File: src/rtl/dvi_timing_sequencer_if.sv
// -----------------------------------------------------------------------------
// dvi_timing_sequencer_if
// Groups the pixel-source handshake and the video output bus of the DVI timing
// sequencer.
//
// Signals:
//   px_req  - pixel request to the source (sequencer -> source)
//   px_x    - requested column, 0 when px_req=0
//   px_y    - requested row, 0 when px_req=0
//   px_rgb  - source pixel, valid exactly one cycle after px_req (source -> sequencer)
//   de      - data enable to the TMDS encoders
//   hsync   - horizontal sync
//   vsync   - vertical sync
//   rgb     - pixel data to the encoders, 0 whenever de=0
//
// Modports:
//   master - the sequencer: drives requests and video, reads px_rgb
//   slave  - source/sink side: reads requests and video, drives px_rgb
// -----------------------------------------------------------------------------
interface dvi_timing_sequencer_if;
  logic        px_req;
  logic [9:0]  px_x;
  logic [9:0]  px_y;
  logic [23:0] px_rgb;
  logic        de;
  logic        hsync;
  logic        vsync;
  logic [23:0] rgb;

  modport master (
    output px_req, px_x, px_y, de, hsync, vsync, rgb,
    input  px_rgb
  );

  modport slave (
    input  px_req, px_x, px_y, de, hsync, vsync, rgb,
    output px_rgb
  );
endinterface

File: src/rtl/dvi_timing_sequencer.sv
// -----------------------------------------------------------------------------
// dvi_timing_sequencer
// Generates DVI raster timing from a single pixel clock. A small FSM
// (IDLE/RUN/STOP) gates a horizontal/vertical position counter. The counter
// state requests pixels from a source and is decoded into de/hsync/vsync,
// which pass through a two-stage register pipeline so that video leaves the
// block two cycles after the counter state that produced it. The source's
// one-cycle-latency pixel is captured into the second stage.
//
// Ports:
//   clk         - pixel clock; the only clock
//   rst_n       - asynchronous active-low reset
//   enable      - request that video runs; dropping it finishes the frame
//   busy        - FSM not idle, or pipeline still holds de or an active sync
//   frame_start - one-cycle pulse while pixel (0,0) is being requested
//   frame_cnt   - number of completed frames (wraps at 16 bits)
//   vid         - pixel request / video output bus (master side)
// -----------------------------------------------------------------------------
module dvi_timing_sequencer #(
  parameter int H_ACTIVE = 640,
  parameter int H_FP     = 16,
  parameter int H_SYNC   = 96,
  parameter int H_BP     = 48,
  parameter int V_ACTIVE = 480,
  parameter int V_FP     = 10,
  parameter int V_SYNC   = 2,
  parameter int V_BP     = 33,
  parameter bit SYNC_POL = 1'b0
) (
  input  logic                     clk,
  input  logic                     rst_n,
  input  logic                     enable,
  output logic                     busy,
  output logic                     frame_start,
  output logic [15:0]              frame_cnt,
  dvi_timing_sequencer_if.master   vid
);

  localparam int H_TOTAL = H_ACTIVE + H_FP + H_SYNC + H_BP;
  localparam int V_TOTAL = V_ACTIVE + V_FP + V_SYNC + V_BP;

  localparam logic [9:0] H_LAST     = 10'(H_TOTAL - 1);
  localparam logic [9:0] V_LAST     = 10'(V_TOTAL - 1);
  localparam logic [9:0] H_VIS_END  = 10'(H_ACTIVE);
  localparam logic [9:0] V_VIS_END  = 10'(V_ACTIVE);
  localparam logic [9:0] H_SYNC_BEG = 10'(H_ACTIVE + H_FP);
  localparam logic [9:0] H_SYNC_END = 10'(H_ACTIVE + H_FP + H_SYNC);
  localparam logic [9:0] V_SYNC_BEG = 10'(V_ACTIVE + V_FP);
  localparam logic [9:0] V_SYNC_END = 10'(V_ACTIVE + V_FP + V_SYNC);

  typedef enum logic [1:0] {
    IDLE = 2'd0,
    RUN  = 2'd1,
    STOP = 2'd2
  } state_e;

  state_e      state_q, state_d;
  logic [9:0]  h_q, h_d;
  logic [9:0]  v_q, v_d;
  logic [15:0] frame_cnt_q, frame_cnt_d;

  // Stage 1: decoded from the counter state of the previous cycle.
  logic        de1_q, de1_d;
  logic        hs1_q, hs1_d;
  logic        vs1_q, vs1_d;
  // Stage 2: drives the outputs; rgb joins here because px_rgb arrives
  // one cycle after the request, i.e. alongside stage 1.
  logic        de2_q;
  logic        hs2_q;
  logic        vs2_q;
  logic [23:0] rgb_q, rgb_d;

  logic running;
  logic h_last;
  logic v_last;
  logic eof;
  logic visible;
  logic hs_win;
  logic vs_win;

  assign running = (state_q != IDLE);
  assign h_last  = (h_q == H_LAST);
  assign v_last  = (v_q == V_LAST);
  assign eof     = h_last && v_last;

  // All decodes are qualified by running: in IDLE the counter sits at (0,0),
  // which would otherwise look like a visible pixel.
  assign visible = running && (h_q < H_VIS_END) && (v_q < V_VIS_END);
  assign hs_win  = running && (h_q >= H_SYNC_BEG) && (h_q < H_SYNC_END);
  assign vs_win  = running && (v_q >= V_SYNC_BEG) && (v_q < V_SYNC_END);

  // Next state, position counter and frame counter.
  always_comb begin
    state_d     = state_q;
    h_d         = h_q;
    v_d         = v_q;
    frame_cnt_d = frame_cnt_q;

    case (state_q)
      IDLE: begin
        if (enable) state_d = RUN;
      end
      RUN: begin
        if (!enable) state_d = STOP;
      end
      STOP: begin
        // enable wins over the end-of-frame drop to IDLE.
        if (enable)   state_d = RUN;
        else if (eof) state_d = IDLE;
      end
      default: state_d = IDLE;
    endcase

    if (running) begin
      if (h_last) begin
        h_d = '0;
        v_d = v_last ? '0 : v_q + 10'd1;
      end else begin
        h_d = h_q + 10'd1;
      end
      if (eof) frame_cnt_d = frame_cnt_q + 16'd1;
    end else begin
      h_d = '0;
      v_d = '0;
    end
  end

  // Pipeline stage inputs.
  always_comb begin
    de1_d = visible;
    hs1_d = hs_win ? SYNC_POL : ~SYNC_POL;
    vs1_d = vs_win ? SYNC_POL : ~SYNC_POL;
    rgb_d = de1_q ? vid.px_rgb : 24'd0;
  end

  always_ff @(posedge clk or negedge rst_n) begin
    if (!rst_n) begin
      state_q     <= IDLE;
      h_q         <= '0;
      v_q         <= '0;
      frame_cnt_q <= '0;
      de1_q       <= 1'b0;
      hs1_q       <= ~SYNC_POL;
      vs1_q       <= ~SYNC_POL;
      de2_q       <= 1'b0;
      hs2_q       <= ~SYNC_POL;
      vs2_q       <= ~SYNC_POL;
      rgb_q       <= '0;
    end else begin
      state_q     <= state_d;
      h_q         <= h_d;
      v_q         <= v_d;
      frame_cnt_q <= frame_cnt_d;
      de1_q       <= de1_d;
      hs1_q       <= hs1_d;
      vs1_q       <= vs1_d;
      de2_q       <= de1_q;
      hs2_q       <= hs1_q;
      vs2_q       <= vs1_q;
      rgb_q       <= rgb_d;
    end
  end

  assign vid.px_req = visible;
  assign vid.px_x   = visible ? h_q : 10'd0;
  assign vid.px_y   = visible ? v_q : 10'd0;
  assign vid.de     = de2_q;
  assign vid.hsync  = hs2_q;
  assign vid.vsync  = vs2_q;
  assign vid.rgb    = rgb_q;

  assign frame_start = running && (h_q == 10'd0) && (v_q == 10'd0);
  assign frame_cnt   = frame_cnt_q;

  // Busy stays up until nothing meaningful is left in flight.
  assign busy = running
              | de1_q | (hs1_q == SYNC_POL) | (vs1_q == SYNC_POL)
              | de2_q | (hs2_q == SYNC_POL) | (vs2_q == SYNC_POL);

endmodule

File: src/flat_wrapper.sv
// flat-port wrapper written by rule: the top's interface ports become plain ports
module dvi_timing_sequencer_flat 
#(
  parameter int H_ACTIVE = 640,
  parameter int H_FP     = 16,
  parameter int H_SYNC   = 96,
  parameter int H_BP     = 48,
  parameter int V_ACTIVE = 480,
  parameter int V_FP     = 10,
  parameter int V_SYNC   = 2,
  parameter int V_BP     = 33,
  parameter bit SYNC_POL = 1'b0
)
  (clk, rst_n, enable, busy, frame_start, frame_cnt, vid_px_req, vid_px_x, vid_px_y, vid_de, vid_hsync, vid_vsync, vid_rgb, vid_px_rgb);
  dvi_timing_sequencer_if vid_i ();
  input  logic clk;
  input  logic rst_n;
  input  logic enable;
  output logic busy;
  output logic frame_start;
  output logic [15:0] frame_cnt;
  output wire logic [$bits(vid_i.px_req)-1:0] vid_px_req;
  output wire logic [$bits(vid_i.px_x)-1:0] vid_px_x;
  output wire logic [$bits(vid_i.px_y)-1:0] vid_px_y;
  output wire logic [$bits(vid_i.de)-1:0] vid_de;
  output wire logic [$bits(vid_i.hsync)-1:0] vid_hsync;
  output wire logic [$bits(vid_i.vsync)-1:0] vid_vsync;
  output wire logic [$bits(vid_i.rgb)-1:0] vid_rgb;
  input wire logic [$bits(vid_i.px_rgb)-1:0] vid_px_rgb;
  assign vid_px_req = vid_i.px_req;
  assign vid_px_x = vid_i.px_x;
  assign vid_px_y = vid_i.px_y;
  assign vid_de = vid_i.de;
  assign vid_hsync = vid_i.hsync;
  assign vid_vsync = vid_i.vsync;
  assign vid_rgb = vid_i.rgb;
  assign vid_i.px_rgb = vid_px_rgb;
  dvi_timing_sequencer #(.H_ACTIVE(H_ACTIVE), .H_FP(H_FP), .H_SYNC(H_SYNC), .H_BP(H_BP), .V_ACTIVE(V_ACTIVE), .V_FP(V_FP), .V_SYNC(V_SYNC), .V_BP(V_BP), .SYNC_POL(SYNC_POL)) u_core (.clk(clk), .rst_n(rst_n), .enable(enable), .busy(busy), .frame_start(frame_start), .frame_cnt(frame_cnt), .vid(vid_i));
endmodule
File: config.mk
export PLATFORM = asap7
export DESIGN_NAME = dvi_timing_sequencer_flat
export DESIGN_NICKNAME = d
export VERILOG_FILES = /design/src/rtl/dvi_timing_sequencer_if.sv /design/src/rtl/dvi_timing_sequencer.sv /design/src/flat_wrapper.sv
export SDC_FILE = /design/constraint.sdc
export NUM_CORES = 1
export LEC_CHECK = 0
export BUFFER_PORTS_ARGS = -buffer_cell BUFx4_ASAP7_75t_R
export CAP_MARGIN = 40
export CORE_AREA = 1 1 11.4 11.6
export CORNER = TC
export CTS_CLUSTER_DIAMETER = 10
export DETAILED_ROUTE_END_ITERATION = 8
export DIE_AREA = 0 0 12.4 12.6
export HOLD_SLACK_MARGIN = 10.0
export MAX_ROUTING_LAYER = M5
export PLACE_DENSITY_LB_ADDON = 0.25
export SLEW_MARGIN = 25
export SYNTH_ARGS = -nofsm -noshare
export SYNTH_HDL_FRONTEND = slang
export SYNTH_SLANG_ARGS = --single-unit
File: constraint.sdc
# times in ps, capacitances in fF
create_clock -name clk -period 970 [get_ports clk]
set_input_delay 145.5 -clock clk [delete_from_list [all_inputs] [get_ports clk]]
set_output_delay 145.5 -clock clk [all_outputs]
set_load 10 [all_outputs]
==> results of run 1 <==
report_power, final:
group	leakage (nW)	switching, mW	internal (mW)	total, mW
combinational	35.7	0.0241	0.0135	0.0377
clock	1.88	0.0308	0.0234	0.0542
sequential	10.6	0.00271	0.0575	0.0603
total	48.1	0.0577	0.0944	0.152
worst max path at each step:
stage / from / to / slack [ps] / depth (start not counted)
finish: u_core.state_q[1] / vid_px_req / 366 / 6
global route: u_core.state_q[0] / vid_px_req / 338 / 6
CTS: u_core.state_q[1] / vid_px_req / 364 / 6
detailed placement: u_core.state_q[1] / vid_px_req / 441 / 6
global placement: u_core.state_q[1] / vid_px_req / 449 / 6
floorplan: u_core.state_q[1] / vid_px_req / 524 / 6
layout make-up:
cell class	count	share of cell area (%)
Clock buffer	12	2.00
Tap cell	76	3.58
Tie cell	69	4.87
Sequential cell	68	41.6
Timing Repair Buffer	91	15.0
Inverter	53	3.74
Multi-Input combinational cell	173	28.6
Clock inverter	4	0.565
state kept, by name (all words and copies together), names as in the netlist:
name              flops
u_core.vid.rgb       24
u_core.frame_cnt     16
u_core.h_q           10
u_core.v_q           10
u_core.state_q        2
u_core.de1_q          1
u_core.hs1_q          1
u_core.vid.de         1
u_core.vid.hsync      1
u_core.vid.vsync      1
u_core.vs1_q          1
per-layer routing:
layer  part of all wire (%)  vias to the layer above  GRT usage (%)
M7                        0                        -              -
M6                        0                        0              -
M5                      5.0                        0           3.44
M4                      9.0                       51           2.46
M3                       48                      155           13.4
M2                       38                     1743           16.0
M1                        -                     1219              -
cell usage in the layout (no fill, tap or decap):
cell type    synthesis  layout
INVx6                0       1
INVx3                0       2
NOR2x1              24      24
OAI21x1              7       7
OR4x1               14      14
INVx4                0       1
XNOR2x1              6       6
BUFx2               16       9
XOR2x2               6       6
TIEHIx1              1      68
NAND2x1              9       9
AO32x1               1       1
INVx1               53      53
OR2x2                3       3
AND4x1               3       3
OA21x2               6       6
BUFx8                0       1
DFFASRHQNx1         68      68
AO21x1               2       2
AND3x1              20      20
OR3x1               18      18
AND2x2              33      33
AOI21x1              1       1
XNOR2x2              6       6
AND5x1               2       2
TIELOx1              1       1
OR5x1                6       6
NAND3x1              2       2
BUFx10               0       2
NOR3x1               2       2
BUFx4                0      91
OA211x2              2       2
kinds of logic (layout without fill, tap and decap cells):
group	count (synthesis)	count (layout)	share of synthesized area (%)
compound gates	19	19	4.36
flops	68	68	54.3
buf+inv	73	160	8.20
simple gates	136	136	26.7
other cells	2	69	0.184
xor+xnor	18	18	6.27
metrics by stage:
step | setup WS [ps] | std cells | area, um2 | hold slack, ps | util [%]
final | 366 | 546 | 61.9 | 45.5 | 58.2
after global routing | 338 | 546 | 61.9 | 50.8 | 58.2
after CTS | 364 | 546 | 61.9 | 47.7 | 58.2
after detailed placement | 441 | 530 | 60.3 | 51.5 | 56.7
after global placement | 449 | 530 | 60.3 | 50.9 | 56.7
after floorplan | 524 | 383 | 50.4 | 50.2 | -
worst register-to-register path: cells and delay by family, from the launching register on:
family | cells | stage delay, ps
XOR/XNOR | 1 | 14
flip-flops | 1 | 91
AND/OR/NAND/NOR | 4 | 270
==> out/results.tsv, run 1 <==
metric	value	unit
FILL cells	600	
Total Power Consumption	0.152	mW
register area	25.8	um2
RSZ-0062 raised after global routing	no	
Worst Reg2Reg Path Length in Cells	5	
die width	12.4	um
Synth Cell Area	47.5	um2
M4 routed WL	79	um
Yosys cell types	28	
crit path kind	reg2out	
num rows	38	
via count	3168	
Hold Path Class	reg2reg	
TritonCTS clock tree	done	
core area	106	um2
CTS Hold Bufs	0	
# IOs	93	
First-pass DRT Iterations	2	
Fmax achieved	1650	MHz
worst vdd ir	1.21	mV
CTS root buf	BUFx2	
pin count of the biggest net entering global routing	69	
Area contributors post-synth	DFFASRHQNx1 54%, AND2x2 6.1%, INVx1 4.9%, NOR2x1 4.4%, AND3x1 3.7%	
Syn. warnings	1	
CP Data Required Time	825	ps
drt drc	0	
Hold Path Depth	1	
Detailed Route WL	879	um
n_diodes	0	
number of synthesized register bits	68	
GRT Total Usage	9.27	%
Multi-input gate area	17.7	um2
worst r2r src	u_core.h_q[0]	
Starting Density	44.6	%
CTS Buf Count	9	
Worst path top cell family by delay	simple AND/OR/NAND/NOR gates	
top post-synthesis cells by count	68 x DFFASRHQNx1, 53 x INVx1, 33 x AND2x2	
IO Port Bufs	91	
Critical Path, Cell by Cell	NAND2x1 > AND2x2 > AND3x1 > NAND2x1 > INVx1 > BUFx4	
minimum clock period	604	ps
Die Ht	12.6	um
wire length on M2	333	um
Setup Buffers After CTS	0	
slew margin rel.	39.8	%
Syn Area/Cell	0.150	um2
Final setup viols	0	
crit path DAT	459	ps
Nets	492	
area grow syn2layout	30.4	%
share of cells above drive strength 1	34.7	%
share of the synthesized area in the top cell type	54.3	%
Die ar.	156	um2
WP buf/inv	2	
worst-margin pin slew	193	ps
H-tree depth	3	
maxcap violations	0	
Setup crit end kind	output port	
slowest stage cell on the critical path	NAND2x1	
Wirelength per Cell	1.61	um
Synth area leader	DFFASRHQNx1	
R2R setup slack	577	ps
Final Hold Fails	0	
Longest Clk Path Bufs	2	
worst skew pair latency	64	ps
routed vias/inst	5.80	
routability cong.	0.554	
capturing point of the worst reg2reg path	u_core.frame_cnt[14]	
hpwl dp	648	um
top_reg_cell synth	DFFASRHQNx1	
Worst Skew	6.09	ps
post-synthesis sequential area ratio	54.3	%
Sink Count	68	
Final Max Tran Viols	0	
status	finished, final reports clean	
DR WL M3	421	um
global-route wire length before repair	1460	um
Power Density	2460	nW/um2
Synth async-reset ratio	100	%
grt total ovfl	0	
Top cell by count, worst path	NAND2x1	
Post-DRT Antenna Nets	0	
Hold Path End	u_core.vid.vsync	
TNS Setup	0	ps
DR iter-0 viols	124	
period utilization	62.3	%
post-cts sizing count	0	
max incr delay on CP	83	ps
CTS clk-pin slew, worst paths	35	ps
Hold Path Origin	u_core.vs1_q	
CP Max Fanout	22	
crit start category	flop	
most frequent cell after synthesis	DFFASRHQNx1	
Leakage	48.1	nW
post-synthesis instance total	316	
vias in the first global route	3082	
Power figures use the tool's default switching activity.
==> inputs of run 2 (changes only) <==
Clock period 970 ps to 530 ps, I/O delays scaled along.
==> run 2 against run 1 <==
Effect of this change:
- critical path depth down 1
- first-iteration DRC count down 13%
- via count up 1.2%
- die area unchanged
- clock skew about the same
- combinational power up 84%
- cell count up 0.18%
- sequential share of layout area down 0.088 points
- cell area up 0.21%
- sequential cell count unchanged
- critical path type unchanged
==> out/results.tsv, run 2 (same netlist as run 1, synthesis figures left out) <==
metric	value	unit	change
die width	12.4	um	unchanged
H-tree depth	3		unchanged
global-route wire length before repair	1410	um	was 1460 um
post-layout util	58.3	%	was 58.2%
Final Max Tran Viols	0		unchanged
CTS Hold Bufs	0		unchanged
Power Density	4510	nW/um2	was 2460 nW/um2
Sink Count	68		unchanged
CTS Buf Count	9		unchanged
Hold Path Class	in2async		was reg2reg
capturing point of the worst reg2reg path	u_core.frame_cnt[14]		unchanged
most frequent cells in the layout	91 x BUFx4, 68 x DFFASRHQNx1, 68 x TIEHIx1		unchanged
worst setup margin	40.5	ps	was 366 ps
period utilization	92.3	%	
worst-margin pin slew	201	ps	was 193 ps
routability cong.	0.561		was 0.554
crit path DAT	410	ps	was 459 ps
Die Ht	12.6	um	unchanged
drt drc	0		unchanged
# IOs	93		unchanged
crit path kind	reg2out		unchanged
RSZ-0062 raised after global routing	no		unchanged
Final Hold Fails	0		unchanged
Final setup viols	0		unchanged
worst skew pair latency	66	ps	was 64 ps
CP Data Required Time	451	ps	was 825 ps
TNS Setup	0	ps	unchanged
Worst Reg2Reg Path Length in Cells	5		unchanged
post-cts sizing count	0		unchanged
dpl ws	118	ps	was 441 ps
core area	106	um2	unchanged
slew margin rel.	37.1	%	was 39.8%
via count	3205		was 3,168
Setup crit end	vid_px_req		unchanged
status	finished, final reports clean		unchanged
R2R setup slack	138	ps	was 577 ps
post-route insts no fill	547		was 546
Post-DRT Antenna Nets	0		unchanged
CP Max Fanout	18		was 22
IO Port Bufs	91		unchanged
Starting Density	44.6	%	unchanged
wire length on M2	327	um	was 333 um
CTS clk-pin slew, worst paths	33	ps	was 35 ps
DR WL M3	410	um	was 421 um
FILL cells	592		was 600
share of cells above drive strength 1	34.8	%	was 34.7%
Fmax achieved	2040	MHz	
Nets	493		was 492
n_diodes	0		unchanged
maxcap violations	0		unchanged
num rows	38		unchanged
commonest non-fill, non-tap cell in the layout	BUFx4		unchanged
Die ar.	156	um2	unchanged
M4 routed WL	91	um	was 79 um
Longest Clk Path Bufs	2		unchanged
TritonCTS clock tree	done		unchanged
Multi-input gate area	17.7	um2	unchanged
DR iter-0 viols	108		was 124
DP Cell Count	531		was 530
area grow syn2layout	30.7	%	was 30.4%
crit start category	flop		unchanged
crit path from	u_core.v_q[5]		was u_core.state_q[1]
vias in the first global route	2966		was 3,082
First-pass DRT Iterations	4		was 2
Leakage	48.3	nW	was 48.1 nW
worst vdd ir	2.28	mV	was 1.21 mV
routed vias/inst	5.86		was 5.80
minimum clock period	489	ps	
Worst Skew	6.11	ps	was 6.09 ps
register area	25.8	um2	unchanged
Setup crit end kind	output port		unchanged
GRT Total Usage	9.16	%	was 9.27%
Detailed Route WL	876	um	was 879 um
CTS root buf	BUFx2		unchanged
worst r2r src	u_core.h_q[0]		unchanged
max reg flops	24		unchanged
pin count of the biggest net entering global routing	69		unchanged
hpwl dp	652	um	was 648 um
Setup Buffers After CTS	0		unchanged
Wirelength per Cell	1.60	um	was 1.61 um
grt total ovfl	0		unchanged
[run 2: cell types whose count changed in the layout (fill, tap and decap cells not counted)]
| cell | change |
|---|---|
| INVx5 | +1 |
| INVx6 | -1 |
| BUFx3 | +1 |
| BUFx8 | +2 |
| INVx4 | -1 |
| BUFx2 | +1 |
| BUFx10 | -1 |
| INVx3 | -1 |
[run 2: critical path: stages, from the launching register on]
cell and delay, ps:
DFFASRHQNx1 91, OR4x1 54, AND3x1 27, NAND2x1 88
INVx1 32, BUFx4 47
[run 2: layer usage]
metal	part of all wire, %	GRT usage (%)	up-vias
M1	-	-	1221
M2	37	15.3	1739
M3	47	13.0	188
M4	10	3.58	57
M5	5.4	3.03	0
M6	0	-	0
M7	0	-	-
[run 2: power by group]
part | internal [mW] | switching [mW]
Sequential | 0.105 | 0.00497
Clock | 0.0474 | 0.0531
Combinational | 0.0250 | 0.0442
[run 2: final cells by class]
class,count,area share (%)
well taps,76,3.57
multi-input cells,173,28.5
clock inverters,2,0.282
clock buffers,14,2.35
repair buffers,92,15.1
tie cells,69,4.86
inverters,53,3.74
flip-flops and latches,68,41.5
[run 2: stage by stage]
stage	total power [mW]	hold slack, ps	instance area [um2]
6_report	0.280	29.7	62.1
3_3_place_gp	0.183	51.4	60.4
3_5_place_dp	0.183	51.8	60.4
5_1_grt	0.289	24.1	62.1
4_1_cts	0.282	29.2	62.1
2_1_floorplan	0.163	50.2	50.4
[run 2: worst min-delay path by stage]
stage / endpoint / slack [ps] / depth (start not counted)
4_1_cts: u_core.state_q[0] / 29 / 2
3_5_place_dp: u_core.vid.hsync / 52 / 1
2_1_floorplan: u_core.vid.hsync / 50 / 1
5_1_grt: u_core.state_q[0] / 24 / 2
6_report: u_core.frame_cnt[3] / 30 / 1
3_3_place_gp: u_core.vid.hsync / 51 / 1
==> inputs of run 3 (changes only) <==
Settings changed: REMOVE_ABC_BUFFERS from default to 1.
==> run 3 against run 2 <==
Effect of this change:
- fmax increased by 3.1%
- sequential cell count unchanged
- worst hold slack better by 4.6 ps
- setup slack improved by 15 ps
- utilization is 0.096 points lower
- routed wire length increased by 0.11%
- power decreased by 2.8%
- critical path type unchanged
- combinational power is 0.9% higher
- register-to-register slack improved by 5 ps
- global-route usage is 0.058 points higher
- non-clock buffer count increased by 1
==> out/results.tsv, run 3 (same netlist as run 1, synthesis figures left out) <==
metric	value	unit	change
most frequent cells in the layout	91 x BUFx4, 68 x DFFASRHQNx1, 68 x TIEHIx1		unchanged
Detailed Route WL	877	um	was 876 um
post-cts sizing count	0		unchanged
CP Data Required Time	451	ps	about the same
CTS Hold Bufs	0		unchanged
pin count of the biggest net entering global routing	69		unchanged
grt total ovfl	0		unchanged
routability cong.	0.566		was 0.561
Multi-input gate area	17.7	um2	unchanged
minimum clock period	475	ps	was 489 ps
die width	12.4	um	unchanged
FILL cells	594		was 592
CTS Buf Count	9		unchanged
commonest non-fill, non-tap cell in the layout	BUFx4		unchanged
Starting Density	44.6	%	unchanged
Setup Buffers After CTS	0		unchanged
share of cells above drive strength 1	35.0	%	was 34.8%
maxcap violations	0		unchanged
status	finished, final reports clean		unchanged
Longest Clk Path Bufs	2		unchanged
DR iter-0 viols	95		was 108
global-route wire length before repair	1440	um	was 1410 um
H-tree depth	3		unchanged
Wirelength per Cell	1.60	um	about the same
via count	3171		was 3,205
worst-margin pin slew	189	ps	was 201 ps
Leakage	48.1	nW	was 48.3 nW
TNS Setup	0	ps	unchanged
core area	106	um2	unchanged
DP Cell Count	532		was 531
n_diodes	0		unchanged
crit path kind	reg2out		unchanged
post-route insts no fill	548		was 547
Worst Skew	5.35	ps	was 6.11 ps
Final Hold Fails	0		unchanged
Die Ht	12.6	um	unchanged
max reg flops	24		unchanged
Die ar.	156	um2	unchanged
post-layout util	58.2	%	was 58.3%
drt drc	0		unchanged
Fmax achieved	2110	MHz	was 2040 MHz
worst vdd ir	2.23	mV	was 2.28 mV
crit start category	flop		unchanged
register area	25.8	um2	unchanged
Final Max Tran Viols	0		unchanged
TritonCTS clock tree	done		unchanged
worst skew pair latency	63	ps	was 66 ps
Sink Count	68		unchanged
period utilization	89.6	%	was 92.3%
GRT Total Usage	9.22	%	was 9.16%
Final setup viols	0		unchanged
First-pass DRT Iterations	2		was 4
num rows	38		unchanged
Post-DRT Antenna Nets	0		unchanged
# IOs	93		unchanged
RSZ-0062 raised after global routing	no		unchanged
hpwl dp	649	um	was 652 um
area grow syn2layout	30.5	%	was 30.7%
CTS clk-pin slew, worst paths	36	ps	was 33 ps
routed vias/inst	5.79		was 5.86
IO Port Bufs	91		unchanged
Setup crit end kind	output port		unchanged
Hold Path Class	in2async		unchanged
vias in the first global route	2935		was 2,966
Power Density	4390	nW/um2	was 4510 nW/um2
CTS root buf	BUFx2		unchanged
CP Max Fanout	11		was 18
crit path DAT	395	ps	was 410 ps
slew margin rel.	40.9	%	was 37.1%
Nets	494		was 493
run 3: final cells by class:
cell class	instances	share of cell area (%)
Clock buffer	11	1.67
Clock inverter	5	0.659
Inverter	53	3.74
Multi-Input combinational cell	173	28.6
Sequential cell	68	41.6
Tap cell	76	3.58
Tie cell	69	4.87
Timing Repair Buffer	93	15.3
run 3: layer usage:
metal / vias to the layer above / wire (um) / GRT usage (%)
M7: - / 0 / -
M1: 1224 / - / -
M4: 54 / 95 / 2.67
M2: 1739 / 334 / 16.3
M6: 0 / 0 / -
M5: 0 / 43 / 3.13
M3: 154 / 404 / 13.0
run 3: power by group:
part | total (mW) | leakage (nW) | internal [mW] | switching (mW)
combinational | 0.0698 | 35.9 | 0.0253 | 0.0445
clock | 0.0922 | 1.62 | 0.0354 | 0.0568
sequential | 0.110 | 10.6 | 0.105 | 0.00484
run 3: worst paths after layout:
kind / to / slack [ps] / cells after the start / startpoint
max: vid_px_y[0] / 55 / 6 / u_core.v_q[5]
max reg2reg: u_core.frame_cnt[14] / 143 / 5 / u_core.h_q[0]
min reg2reg: u_core.vid.hsync / 46 / 1 / u_core.hs1_q
min: u_core.v_q[7] / 34 / 1 / rst_n
max in group asynchronous: u_core.vid.hsync / 395 / 1 / rst_n
min in group clk: u_core.state_q[0] / 35 / 2 / enable
run 3: critical path: stages (launching register included):
cell and delay (ps):
DFFASRHQNx1 94, OR4x1 55, AND3x1 26, NAND2x1 47, BUFx3 49, NOR2x1 16, BUFx4 41
run 3: stage by stage:
stage	hold WS, ps	power (mW)	setup WS [ps]	instance area (um2)
final	34.3	0.272	55.3	62.0
after global routing	26.6	0.283	37.0	62.0
after CTS	31.8	0.274	54.0	62.0
after detailed placement	51.8	0.184	132	60.5
after global placement	52.0	0.183	136	60.5
after floorplan	50.2	0.161	93.1	48.8
